### config.mk
export PLATFORM = ihp-sg13g2
export DESIGN_NAME = id_scan_ctrl
export DESIGN_NICKNAME = d
export VERILOG_FILES = /design/src/rtl/id_scan_pkg.sv /design/src/rtl/id_char_class.sv /design/src/rtl/id_scan_ctrl.sv
export SDC_FILE = /design/constraint.sdc
export NUM_CORES = 1
export LEC_CHECK = 0
export ABC_AREA = 1
export BUFFER_PORTS_ARGS = -buffer_cell sg13g2_buf_4
export CAP_MARGIN = 30
export CORE_AREA = 18 18 81 84
export DETAILED_ROUTE_END_ITERATION = 8
export DIE_AREA = 0 0 99 102
export PLACE_DENSITY = 0.81
export REMOVE_ABC_BUFFERS = 1
export SYNTH_ARGS = -nofsm -noshare
export SYNTH_HDL_FRONTEND = slang
export SYNTH_HIERARCHICAL = 1
export SYNTH_SLANG_ARGS = --single-unit
### constraint.sdc
create_clock -name clk -period 1.1 [get_ports clk]
set_input_delay 0.055 -clock clk [delete_from_list [all_inputs] [get_ports clk]]
set_output_delay 0.055 -clock clk [all_outputs]
set_load 0.05 [all_outputs]
### src/rtl/id_scan_pkg.sv
// id_scan_pkg -- shared encodings for the identifier scanner.
//   ctrl_state_e : control FSM states (IDLE, RUN, FLUSH, DONE)
//   cls_state_e  : token class FSM states (NONE, ALPHA, NUM)
//   char_class_e : per-character class codes (OTHER, LETTER, DIGIT)
//   ASCII_*      : inclusive bounds of the letter and digit ranges
//   in_range()   : inclusive range test on an 8-bit character
package id_scan_pkg;

    typedef enum logic [1:0] {
        CTRL_IDLE  = 2'd0,
        CTRL_RUN   = 2'd1,
        CTRL_FLUSH = 2'd2,
        CTRL_DONE  = 2'd3
    } ctrl_state_e;

    typedef enum logic [1:0] {
        CLS_NONE  = 2'd0,
        CLS_ALPHA = 2'd1,
        CLS_NUM   = 2'd2
    } cls_state_e;

    typedef enum logic [1:0] {
        CC_OTHER  = 2'd0,
        CC_LETTER = 2'd1,
        CC_DIGIT  = 2'd2
    } char_class_e;

    localparam logic [7:0] ASCII_UC_A = 8'h41;
    localparam logic [7:0] ASCII_UC_Z = 8'h5A;
    localparam logic [7:0] ASCII_LC_A = 8'h61;
    localparam logic [7:0] ASCII_LC_Z = 8'h7A;
    localparam logic [7:0] ASCII_D0   = 8'h30;
    localparam logic [7:0] ASCII_D9   = 8'h39;

    function automatic logic in_range(input logic [7:0] c,
                                      input logic [7:0] lo,
                                      input logic [7:0] hi);
        return (c >= lo) && (c <= hi);
    endfunction

endpackage

### src/rtl/id_char_class.sv
// id_char_class -- combinational ASCII character classifier.
//   char_i  [7:0] : ASCII character
//   class_o       : CC_LETTER for A-Z / a-z, CC_DIGIT for 0-9, CC_OTHER otherwise
module id_char_class
    import id_scan_pkg::*;
(
    input  logic [7:0]  char_i,
    output char_class_e class_o
);

    always_comb begin
        class_o = CC_OTHER;
        if (in_range(char_i, ASCII_UC_A, ASCII_UC_Z) ||
            in_range(char_i, ASCII_LC_A, ASCII_LC_Z)) begin
            class_o = CC_LETTER;
        end else if (in_range(char_i, ASCII_D0, ASCII_D9)) begin
            class_o = CC_DIGIT;
        end
    end

endmodule

### src/rtl/id_scan_ctrl.sv
// id_scan_ctrl -- scans an ASCII stream for identifier tokens: a letter,
// followed by letters/digits, containing at least one digit at its end
// position when terminated (class state NUM). Reports each token length.
//
// Ports:
//   clk, rst_n             : clock, asynchronous active-low reset
//   start                  : begin a stream (ignored unless idle)
//   char_valid/char_i/char_last : character input; char_i carries the
//                            character (the bare name "char" is a reserved word)
//   char_ready             : high while streaming (RUN)
//   tok_valid/tok_len      : one-cycle token pulse and its length (held otherwise)
//   busy, done             : not idle / one-cycle end-of-stream pulse
//   id_count               : tokens found in the current stream
//
// Configuration: define ID_SCAN_STATS_EN to build the id_count counter;
// otherwise id_count is tied to zero.
module id_scan_ctrl
    import id_scan_pkg::*;
#(
    parameter int LEN_W = 5,
    parameter int CNT_W = 8
) (
    input  logic             clk,
    input  logic             rst_n,
    input  logic             start,
    input  logic             char_valid,
    input  logic [7:0]       char_i,
    input  logic             char_last,
    output logic             char_ready,
    output logic             tok_valid,
    output logic [LEN_W-1:0] tok_len,
    output logic             busy,
    output logic             done,
    output logic [CNT_W-1:0] id_count
);

    localparam logic [LEN_W-1:0] LEN_MAX = {LEN_W{1'b1}};

    ctrl_state_e      ctrl_q;
    cls_state_e       cls_q, cls_d;
    logic [LEN_W-1:0] len_q, len_d;
    logic             tok_valid_q;
    logic [LEN_W-1:0] tok_len_q;
    logic             ready_q, busy_q, done_q;
    char_class_e      cc;
    logic             consume;
    logic             emit_other;
    logic             emit_last;

    id_char_class u_class (
        .char_i  (char_i),
        .class_o (cc)
    );

    assign consume = char_valid && ready_q;

    // Class FSM and length counter next state for the character on the bus.
    always_comb begin
        cls_d = cls_q;
        len_d = len_q;
        unique case (cc)
            CC_LETTER: cls_d = CLS_ALPHA;
            CC_DIGIT:  cls_d = (cls_q == CLS_NONE) ? CLS_NONE : CLS_NUM;
            default:   cls_d = CLS_NONE;
        endcase
        if (cc == CC_LETTER && cls_q == CLS_NONE) begin
            len_d = LEN_W'(1);
        end else if (cc != CC_OTHER && cls_q != CLS_NONE && len_q != LEN_MAX) begin
            len_d = len_q + LEN_W'(1);
        end
    end

    // A separator after a NUM token emits on the next cycle. A token still
    // open (NUM) after the last character is emitted during FLUSH; because
    // tok_valid is registered, that decision is taken as the last character
    // is consumed. The two cases are exclusive, so a separator that is also
    // the last character yields exactly one pulse.
    assign emit_other = consume && (cc == CC_OTHER) && (cls_q == CLS_NUM);
    assign emit_last  = consume && char_last && (cls_d == CLS_NUM);

    always_ff @(posedge clk or negedge rst_n) begin
        if (!rst_n) begin
            ctrl_q      <= CTRL_IDLE;
            cls_q       <= CLS_NONE;
            len_q       <= '0;
            tok_valid_q <= 1'b0;
            tok_len_q   <= '0;
            ready_q     <= 1'b0;
            busy_q      <= 1'b0;
            done_q      <= 1'b0;
        end else begin
            tok_valid_q <= 1'b0;
            done_q      <= 1'b0;
            unique case (ctrl_q)
                CTRL_IDLE: begin
                    if (start) begin
                        ctrl_q  <= CTRL_RUN;
                        cls_q   <= CLS_NONE;
                        len_q   <= '0;
                        ready_q <= 1'b1;
                        busy_q  <= 1'b1;
                    end
                end
                CTRL_RUN: begin
                    if (consume) begin
                        cls_q <= cls_d;
                        len_q <= len_d;
                        if (emit_other) begin
                            tok_valid_q <= 1'b1;
                            tok_len_q   <= len_q;
                        end else if (emit_last) begin
                            tok_valid_q <= 1'b1;
                            tok_len_q   <= len_d;
                        end
                        if (char_last) begin
                            ctrl_q  <= CTRL_FLUSH;
                            ready_q <= 1'b0;
                        end
                    end
                end
                CTRL_FLUSH: begin
                    ctrl_q <= CTRL_DONE;
                    done_q <= 1'b1;
                end
                default: begin
                    ctrl_q <= CTRL_IDLE;
                    busy_q <= 1'b0;
                end
            endcase
        end
    end

    assign char_ready = ready_q;
    assign tok_valid  = tok_valid_q;
    assign tok_len    = tok_len_q;
    assign busy       = busy_q;
    assign done       = done_q;

`ifdef ID_SCAN_STATS_EN
    localparam logic [CNT_W-1:0] CNT_MAX = {CNT_W{1'b1}};
    logic [CNT_W-1:0] id_count_q;

    always_ff @(posedge clk or negedge rst_n) begin
        if (!rst_n) begin
            id_count_q <= '0;
        end else if (ctrl_q == CTRL_IDLE && start) begin
            id_count_q <= '0;
        end else if (tok_valid_q && id_count_q != CNT_MAX) begin
            id_count_q <= id_count_q + CNT_W'(1);
        end
    end

    assign id_count = id_count_q;
`else
    assign id_count = '0;
`endif

endmodule

==> results of run 1 <==
how the worst max path moves through the flow:
| stage | start | endpoint | slack (ns) | cells past startpoint |
|---|---|---|---|---|
| detailed placement | char_i[1] | tok_len[2] | -0.07 | 13 |
| global placement | char_i[4] | tok_len[4] | -0.0005 | 8 |
| finish | cls_q[1] | tok_len[2] | 0.10 | 8 |
| global route | len_q[2] | tok_len[1] | -0.02 | 9 |
| CTS | cls_q[1] | tok_len[4] | 0.07 | 5 |
| floorplan | char_ready | tok_len[4] | 0.008 | 5 |
power by group through the flow:
stage | registers (mW) | clock network (mW) | logic [mW]
floorplan | 1.22 | 0 | 0.261
global placement | 1.12 | 0 | 0.540
detailed placement | 1.13 | 0 | 0.552
CTS | 1.11 | 0.250 | 0.555
global route | 1.13 | 0.274 | 0.619
finish | 1.12 | 0.241 | 0.566
what timing repair did:
item | in CTS | in global routing
resized for setup | 0 | 6
setup buffers | 0 | 3
endpoints found under the setup margin | 0 | 6
per-layer routing:
| metal | routed length, um | GRT usage | up-vias |
|---|---|---|---|
| Metal1 | - | - | 475 |
| Metal2 | 2000 | 0.138 | 371 |
| Metal3 | 1280 | 0.0736 | 24 |
| Metal4 | 88 | 0 | 0 |
| Metal5 | 0 | 0 | - |
sequential cells by signal, summed over array words and instances (netlist names):
signal and count:
len_q 5, tok_len 5, cls_q 2, ctrl_q 2
busy 1, char_ready 1, done 1, tok_valid 1
cells by family after synthesis:
kind of cell,after synthesis,share of synthesized area
AO/OA/AOI/OAI,13,0.0731
XOR/XNOR,1,0.00824
buffers and inverters,22,0.0855
flip-flops,18,0.501
multiplexers,1,0.0103
other,1,0.00412
AND/OR/NAND/NOR,67,0.318
cells in the final DEF, fill, tap and decap left out:
cell      synthesis  routed
a21oi_2           2       2
dfrbpq_1         18      17
nand2_2           2       4
buf_2             0       6
buf_4             0      21
nand2_1          31      29
inv_4             2       2
nand2b_1          2       2
o21ai_1           8       8
xnor2_1           1       1
a21oi_1           3       3
nor2_2            2       3
nand3_1           9       9
buf_1             8      12
mux2_1            1       1
nor2b_1           3       2
nor2b_2           1       2
inv_2             3       3
nor2_1            9       8
inv_1             9      11
nand4_1           4       4
tielo             1       8
or2_1             2       2
nor3_2            1       2
dfrbpq_2          0       1
cell type report:
class                      instances  area [sq um]  area share
sequential                        18           884       0.395
multi-input combinational         82           744       0.333
timing repair buffer              34           401       0.179
inverter                          14          92.5      0.0414
tie                                8          58.1      0.0260
clock buffer                       5          45.4      0.0203
clock inverter                     2          10.9     0.00487
==> results.toml, run 1 <==
[logic_synthesis]
yosys-top-cells-count = "31 x nand2_1, 18 x dfrbpq_1, 9 x inv_1, 9 x nand3_1, 9 x nor2_1"
synthCells = 123
synth-seq-area-share = 0.501
synth_most_common_cell = "nand2_1"
yosys.cell_types.count = 23
yosys_warnings = 4
ys_seq_elements = 18
yosysTopAreaCellShare = 0.501
post_synth_top_flop = "dfrbpq_1"
synthTopCellsByArea = "dfrbpq_1 50%, nand2_1 13%, nand3_1 4.6%"
synthDominantAreaCellType = "dfrbpq_1"
synthesis.area_sq_um = 1760
postSynthAreaPerCell_sq_um = 14.3

[placement]
dpl.hpwl_um = 2690
io_buffers = 21
place_area_sq_um = 2130
gp_congestion = 0.479
pre_cts_slack_ns = -0.0707
place.detailed.instances = 153

[pwr]
power.internal_mw = 1.35
power.switching_mw = 0.576
finalPower_mw = 1.93
power_per_cell_area_nw_per_um2 = 861
combPwrFrac = 0.294
netSwitchingFraction = 0.299
sequentialPowerShare = 0.581
peakVddDrop_uv = 18300
power.clock.fraction = 0.125
total_leakage_power_nw = 123

[grt]
grt_overflow_total = 0
antenna_found_initial = 0
first_global_vias = 899
grt_pass1_wl_um = 5590
grt_usage = 0.0513
grt_max_degree = 9

[routing]
ant_nets = 0
drc_errors = 0
routed_via_density = 5.34
route.detailed.wl_per_inst_um = 20.7
overall_via_count_from_detail_route = 870
finalWirelength_um = 3370
drt_iter0_drc = 101
dr.pass1.iters = 4

[sta]
clock-skew-final_ns = 0.00940
hold_viol_final = 0
setup_slack_ns = 0.103
fin_worst_hold_slack_ns = 0.0514
timing.final.max_slew_violations = 0
fin_crit_sh = 0.907
finalWorstPathRequiredPeriod_ns = 0.997
setup_viol = 0
max_freq_mhz = 1000
setup_tns_after_final_layout_ns = 0
worstMarginPinSlew_ns = 0.233
slew_headroom = 0.907
drv_fanout = 0

[clocking]
cts-buffers-inserted = 5
worstSkewPairLatency_ns = 0.19
tritoncts = "done"
htree_levels = 2
cts_num_sinks = 18
postCtsHoldBufs = 0
clock_path_buffers = 2
clk_pin_slew_worst_paths_ns = 0.06
buffer_cell_driving_the_clock_tree_root = "buf_2"

[final_layout]
area.growth.synth_to_final_pct = 26.9
antennaDiodeCount = 0
stdcell_count = 163
finalInstanceArea_sq_um = 2240
fill_cells = 229
finalCoreUtilization = 0.557
finish.net_count = 176
drive_above_1_share = 0.282

[worst_hold_path]
worst_hold_path_type = "primary input to async pin"

[floorplanning]
nWellTaps = 0
die_width_um = 99
number_of_top_level_design_ports = 30
placeableCoreArea_sq_um = 4010
die_area_sq_um = 10100
initial_util = 0.439
die-height_um = 102
num_rows = 17

[critical_path]
worst_r2r_path_depth = 8
crit_path_cell_chain = "nor2_2 -> a21oi_2 -> nand2_2 -> nand2_2 -> nand3_1 -> nand2b_1 -> nand3_1 -> nand2_1"
crit_path_top_delay_cell = "dfrbpq_1"
worst_setup_path_end_kind = "flop"
cp_buf_inv_count = 0
critPathRequiredTime_ns = 1.17
cp_slowest_stage_delay_ns = 0.23
critical_path.max_fanout = 4
path_delay_family = "simple AND/OR/NAND/NOR gates"
critical_path_launch_point_type = "flop"
critical_path_class = "flop to flop"
r2r_start = "cls_q[1]"
reg2reg_setup_slack_ns = 0.10
crit-reg2reg-capture = "tok_len[2]"
cp_data_arrival_time_ns = 1.07

[outcome]
run_status = "complete, no violations"

[run]
maxCapViolations = 0
Power figures use the tool's default switching activity.
==> run 2: changes to the inputs <==
--- a/config.mk
+++ b/config.mk
@@ -11,9 +11,8 @@
 export CORE_AREA = 18 18 81 84
 export DETAILED_ROUTE_END_ITERATION = 8
 export DIE_AREA = 0 0 99 102
-export PLACE_DENSITY = 0.81
+export PLACE_DENSITY = 0.74
 export REMOVE_ABC_BUFFERS = 1
 export SYNTH_ARGS = -nofsm -noshare
 export SYNTH_HDL_FRONTEND = slang
-export SYNTH_HIERARCHICAL = 1
 export SYNTH_SLANG_ARGS = --single-unit
==> results.toml, run 2 <==
[grt]
grt_usage = 0.0500
first_global_vias = 927
grt_overflow_total = 0
antenna_found_initial = 0
grt_max_degree = 9
grt_pass1_wl_um = 5340

[clocking]
postCtsHoldBufs = 0
worstSkewPairLatency_ns = 0.20
htree_levels = 2
tritoncts = "done"
cts-buffers-inserted = 5
clock_path_buffers = 2
cts_num_sinks = 18
buffer_cell_driving_the_clock_tree_root = "buf_2"
clk_pin_slew_worst_paths_ns = 0.06

[sta]
max_freq_mhz = 930
setup_viol = 0
fin_worst_hold_slack_ns = 0.0368
fin_crit_sh = 0.977
worstMarginPinSlew_ns = 0.225
finalWorstPathRequiredPeriod_ns = 1.08
hold_viol_final = 0
slew_headroom = 0.910
drv_fanout = 0
rsz0062_at_grt = "true"
clock-skew-final_ns = 0.0103
timing.final.max_slew_violations = 0

[routing]
dr.pass1.iters = 4
route.detailed.wl_per_inst_um = 19.5
drc_errors = 0
routed_via_density = 5.32
overall_via_count_from_detail_route = 952
finalWirelength_um = 3480
ant_nets = 0
drt_iter0_drc = 75

[critical_path]
worst_setup_path_end_kind = "flop"
r2r_start = "len_q[1]"
critPathRequiredTime_ns = 1.18
worst_r2r_path_depth = 10
critical_path_launch_point_type = "flop"
critical_path_class = "flop to flop"
cp_data_arrival_time_ns = 1.16
crit_path_top_delay_cell = "dfrbpq_2"
cp_slowest_stage_delay_ns = 0.20
crit-reg2reg-capture = "tok_len[1]"
critical_path.max_fanout = 4
path_delay_family = "simple AND/OR/NAND/NOR gates"
cp_buf_inv_count = 2
worst_path_most_repeated_cell = "nand2_1"
crit_path_cell_chain = "nand2_1 -> inv_2 -> nand2_2 -> nor2_2 -> a21oi_2 -> buf_1 -> nand3_1 -> nand2_1 -> nand3_1 -> nand2_1"
reg2reg_setup_slack_ns = 0.02

[pwr]
total_leakage_power_nw = 117
power_per_cell_area_nw_per_um2 = 815
power.clock.fraction = 0.133
power.internal_mw = 1.34
netSwitchingFraction = 0.292
combPwrFrac = 0.291
finalPower_mw = 1.90
power.switching_mw = 0.554
sequentialPowerShare = 0.576
peakVddDrop_uv = 5830

[floorplanning]
number_of_top_level_design_ports = 30
placeableCoreArea_sq_um = 4010
die_area_sq_um = 10100
num_rows = 17
die_width_um = 99
die-height_um = 102
nWellTaps = 0
initial_util = 0.455

[final_layout]
fill_cells = 230
layout_commonest_cell = "nand2_1"
area_used_by_multi_input_combinational_logic_sq_um = 764
area.growth.synth_to_final_pct = 27.7
finish.net_count = 192
area.sequential_sq_um = 891
mostFrequentLayoutCells = "30 x nand2_1, 21 x buf_4, 18 x inv_1, 18 x buf_1, 17 x nand3_1"
drive_above_1_share = 0.263
antennaDiodeCount = 0

[logic_synthesis]
synthTopCellsByArea = "dfrbpq_1 48%, nand2_1 12%, nand3_1 8.5%"
yosys.cell_types.count = 20
synthesis.area_sq_um = 1820
post_synth_top_flop = "dfrbpq_1"
postSynthAreaPerCell_sq_um = 13.6
synthDominantAreaCellType = "dfrbpq_1"
synth_most_common_cell = "nand2_1"
synth-seq-area-share = 0.484
yosys-top-cells-count = "31 x nand2_1, 18 x dfrbpq_1, 17 x inv_1, 17 x nand3_1, 9 x nor2_1"
yosys_warnings = 1
synthCells = 134
yosysTopAreaCellShare = 0.484
ys_seq_elements = 18

[worst_hold_path]
worst_hold_path_type = "primary input to async pin"

[outcome]
run_status = "complete, no violations"

[placement]
io_buffers = 21
dpl.hpwl_um = 2630
gp_congestion = 0.520

[run]
maxCapViolations = 0
-- run 2: cell types whose count changed after synthesis, moves of 2 or more --
cell,previous run,this run
inv_1,9,17
nand3_1,9,17
nor2b_1,3,8
nand4_1,4,0
nand2_2,2,5
o21ai_1,8,5
a21o_1,0,2
a21oi_1,3,1
inv_2,3,1
or2_1,2,0
-- run 2: final cells by class --
cell class | instances | share of cell area
Clock inverter | 2 | 0.00468
Sequential cell | 18 | 0.383
Multi-Input combinational cell | 87 | 0.328
Inverter | 20 | 0.0530
Clock buffer | 5 | 0.0195
Timing Repair Buffer | 39 | 0.187
Tie cell | 8 | 0.0249
-- run 2: worst register-to-register path: stages, from the launching register on --
cell	delay (ns)
dfrbpq_2	0.20
nand2_1	0.05
inv_2	0.04
nand2_2	0.04
nor2_2	0.05
a21oi_2	0.11
buf_1	0.11
nand3_1	0.14
nand2_1	0.08
nand3_1	0.09
nand2_1	0.04
-- run 2: stage by stage --
stage	TNS, ns	cell area (sq um)	util	setup slack, ns	cells
6_report	0	2330	0.581	0.0248	179
5_1_grt	-0.119	2330	0.581	-0.0296	179
4_1_cts	0	2220	0.554	0.0154	167
3_5_place_dp	0	2160	0.540	0.0395	160
3_3_place_gp	0	2160	0.540	0.0461	160
2_1_floorplan	-0.0803	1820	-	-0.0163	133
-- run 2: cells by family (layout without fill, tap and decap cells) --
| kind of cell | after synthesis | count (layout) | synth area share |
|---|---|---|---|
| flip-flops | 18 | 18 | 0.484 |
| other | 1 | 8 | 0.00398 |
| buffers and inverters | 28 | 66 | 0.0985 |
| AO/OA/AOI/OAI | 9 | 9 | 0.0517 |
| AND/OR/NAND/NOR | 78 | 78 | 0.362 |
-- run 2: worst max path at each step --
stage               startpoint         end  slack (ns)  cells past startpoint
finish                len_q[1]  tok_len[1]        0.02                     10
global placement     ctrl_q[0]  tok_len[1]        0.05                      8
floorplan           char_ready  tok_len[0]       -0.02                      9
global route         ctrl_q[1]  tok_len[1]       -0.03                      9
detailed placement   ctrl_q[0]  tok_len[1]        0.04                      8
CTS                  ctrl_q[0]  tok_len[1]        0.02                      8
-- run 2: per-layer routing --
metal | wire [um] | GRT usage | part of all wire | vias to the layer above
Metal5 | 2 | 0 | 0.00057 | -
Metal4 | 165 | 0 | 0.047 | 2
Metal3 | 1520 | 0.0799 | 0.44 | 41
Metal2 | 1800 | 0.124 | 0.52 | 404
Metal1 | - | - | - | 505
-- run 2: power by group through the flow --
| stage | logic, mW | registers (mW) | clock network, mW |
|---|---|---|---|
| after floorplan | 0.244 | 1.16 | 0 |
| after global placement | 0.472 | 1.10 | 0 |
| after detailed placement | 0.480 | 1.10 | 0 |
| after CTS | 0.480 | 1.08 | 0.260 |
| after global routing | 0.604 | 1.10 | 0.289 |
| final | 0.552 | 1.09 | 0.252 |
-- run 2: repair_timing --
item	4_1_cts	5_1_grt
setup endpoints to repair	0	10
gates resized for setup	0	8
setup buffers	0	12
==> run 3: changes to the inputs <==
--- a/config.mk
+++ b/config.mk
@@ -8,10 +8,12 @@
 export ABC_AREA = 1
 export BUFFER_PORTS_ARGS = -buffer_cell sg13g2_buf_4
 export CAP_MARGIN = 30
-export CORE_AREA = 18 18 81 84
+export CELL_PAD_IN_SITES_DETAIL_PLACEMENT = 1
+export CELL_PAD_IN_SITES_GLOBAL_PLACEMENT = 1
+export CORE_ASPECT_RATIO = 0.9
+export CORE_UTILIZATION = 39
 export DETAILED_ROUTE_END_ITERATION = 8
-export DIE_AREA = 0 0 99 102
-export PLACE_DENSITY = 0.74
+export PLACE_DENSITY = 0.8
 export REMOVE_ABC_BUFFERS = 1
 export SYNTH_ARGS = -nofsm -noshare
 export SYNTH_HDL_FRONTEND = slang
==> constraint.sdc (replaced) <==
create_clock -name clk -period 1.14 [get_ports clk]
set_input_delay 0.057 -clock clk [delete_from_list [all_inputs] [get_ports clk]]
set_output_delay 0.057 -clock clk [all_outputs]
set_load 0.05 [all_outputs]
==> results.toml, run 3 (synthesized netlist as in run 2, its figures left out) <==
[outcome]
run_status = "complete, no violations"

[grt]
antenna_found_initial = 0
first_global_vias = 958
grt_pass1_wl_um = 6520
grt_overflow_total = 0
grt_max_degree = 9
grt_usage = 0.0581

[critical_path]
cp-endpoint = "tok_len[3]"
path_delay_family = "simple AND/OR/NAND/NOR gates"
cp_slowest_stage_delay_ns = 0.21
cp_buf_inv_count = 2
critical_path_launch_point_type = "flop"
critical_path.max_fanout = 7
crit_path_top_delay_cell = "dfrbpq_2"
crit_start = "ctrl_q[1]"
worst_r2r_path_depth = 9
crit_path_cell_chain = "inv_4 -> nand2_2 -> nor2_2 -> inv_2 -> nor3_2 -> nand3_1 -> nand2_2 -> nand3_1 -> nand2_1"
critical_path_class = "flop to flop"
cp_data_arrival_time_ns = 1.17
reg2reg_setup_slack_ns = 0.04
r2r_start = "ctrl_q[1]"
critPathRequiredTime_ns = 1.21
worst_path_depth = 9
crit-reg2reg-capture = "tok_len[3]"
worst_setup_path_end_kind = "flop"

[run]
maxCapViolations = 0

[worst_hold_path]
worst_hold_path_type = "primary input to async pin"

[final_layout]
fill_cells = 329
finish.net_count = 190
antennaDiodeCount = 0
area_used_by_multi_input_combinational_logic_sq_um = 762
layout_commonest_cell = "nand2_1"
drive_above_1_share = 0.260
area.growth.synth_to_final_pct = 28.2
area.sequential_sq_um = 891
mostFrequentLayoutCells = "30 x nand2_1, 26 x buf_4, 19 x inv_1"

[pwr]
power_per_cell_area_nw_per_um2 = 821
finalPower_mw = 1.92
total_leakage_power_nw = 118
peakVddDrop_uv = 8100

[routing]
route.detailed.wl_per_inst_um = 23.7
finalWirelength_um = 4200
ant_nets = 0
drc_errors = 0
overall_via_count_from_detail_route = 931
drt_iter0_drc = 62
routed_via_density = 5.26
dr.pass1.iters = 4

[sta]
max_freq_mhz = 905
clock-skew-final_ns = 0.00438
drv_fanout = 0
setup_viol = 0
rsz0062_at_grt = "true"
fin_crit_sh = 0.969
setup_slack_ns = 0.0353
finalWorstPathRequiredPeriod_ns = 1.10
timing.final.max_slew_violations = 0
slew_headroom = 0.909
worstMarginPinSlew_ns = 0.229
hold_viol_final = 0

[clocking]
buffer_cell_driving_the_clock_tree_root = "buf_4"
postCtsHoldBufs = 0
htree_levels = 2
clk_pin_slew_worst_paths_ns = 0.04
cts_num_sinks = 18
worstSkewPairLatency_ns = 0.19
clock_path_buffers = 2
cts-buffers-inserted = 5
tritoncts = "done"

[placement]
io_buffers = 21
dpl.hpwl_um = 3260
pre_cts_slack_ns = -0.0115
gp_congestion = 0.494

[floorplanning]
num_rows = 16
number_of_top_level_design_ports = 30
placeableCoreArea_sq_um = 4330
die-height_um = 99.9
die_area_sq_um = 10700
die_width_um = 107
initial_util = 0.422
nWellTaps = 0
run 3: cell count changes in the layout (fill, tap and decap cells not counted), sizes merged:
cell | before | now
buf | 44 | 42
run 3: cell type report:
| type | count | area share |
|---|---|---|
| Clock buffer | 5 | 0.0311 |
| Tie cell | 8 | 0.0248 |
| Multi-Input combinational cell | 87 | 0.326 |
| Inverter | 20 | 0.0520 |
| Timing Repair Buffer | 37 | 0.180 |
| Sequential cell | 18 | 0.381 |
| Clock inverter | 2 | 0.00466 |
run 3: worst register-to-register path, stage by stage (launching register included):
cell and delay [ns]:
dfrbpq_2 0.21, inv_4 0.03, nand2_2 0.05, nor2_2 0.12, inv_2 0.06, nor3_2 0.09, nand3_1 0.11, nand2_2 0.13
nand3_1 0.14, nand2_1 0.05
run 3: stage by stage:
| step | TNS (ns) | utilization | instances | instance area, sq um | hold slack (ns) |
|---|---|---|---|---|---|
| 2_1_floorplan | 0 | - | 133 | 1820 | 0.154 |
| 3_3_place_gp | 0 | 0.497 | 158 | 2150 | 0.256 |
| 3_5_place_dp | -0.0115 | 0.497 | 158 | 2150 | 0.263 |
| 4_1_cts | 0 | 0.520 | 167 | 2250 | 0.0671 |
| 5_1_grt | -0.260 | 0.540 | 177 | 2340 | 0.0551 |
| 6_report | 0 | 0.540 | 177 | 2340 | 0.0679 |
run 3: routing by layer:
layer,up-vias,global-route usage,wire length (um)
Metal1,505,-,-
Metal2,406,0.159,2430
Metal3,20,0.0831,1660
Metal4,0,0,115
Metal5,-,0,0
run 3: where the power goes:
part	internal, mW	switching [mW]
logic	0.196	0.342
clock network	0.166	0.150
registers	1.00	0.0615
total	1.37	0.553
run 3: timing repair:
item,CTS,global route
setup buffers,2,10
gates resized for setup,1,6
pin swaps,2,8
setup endpoints to repair,2,9
run 3: how the worst min path moves through the flow:
stage | startpoint | end | slack (ns) | cells past startpoint
final | rst_n | tok_len[1] | 0.07 | 1
after global routing | rst_n | tok_len[1] | 0.06 | 1
after CTS | rst_n | tok_len[1] | 0.07 | 1
after detailed placement | rst_n | tok_len[2] | 0.26 | 1
after global placement | rst_n | tok_len[1] | 0.26 | 1
after floorplan | rst_n | busy | 0.15 | 0
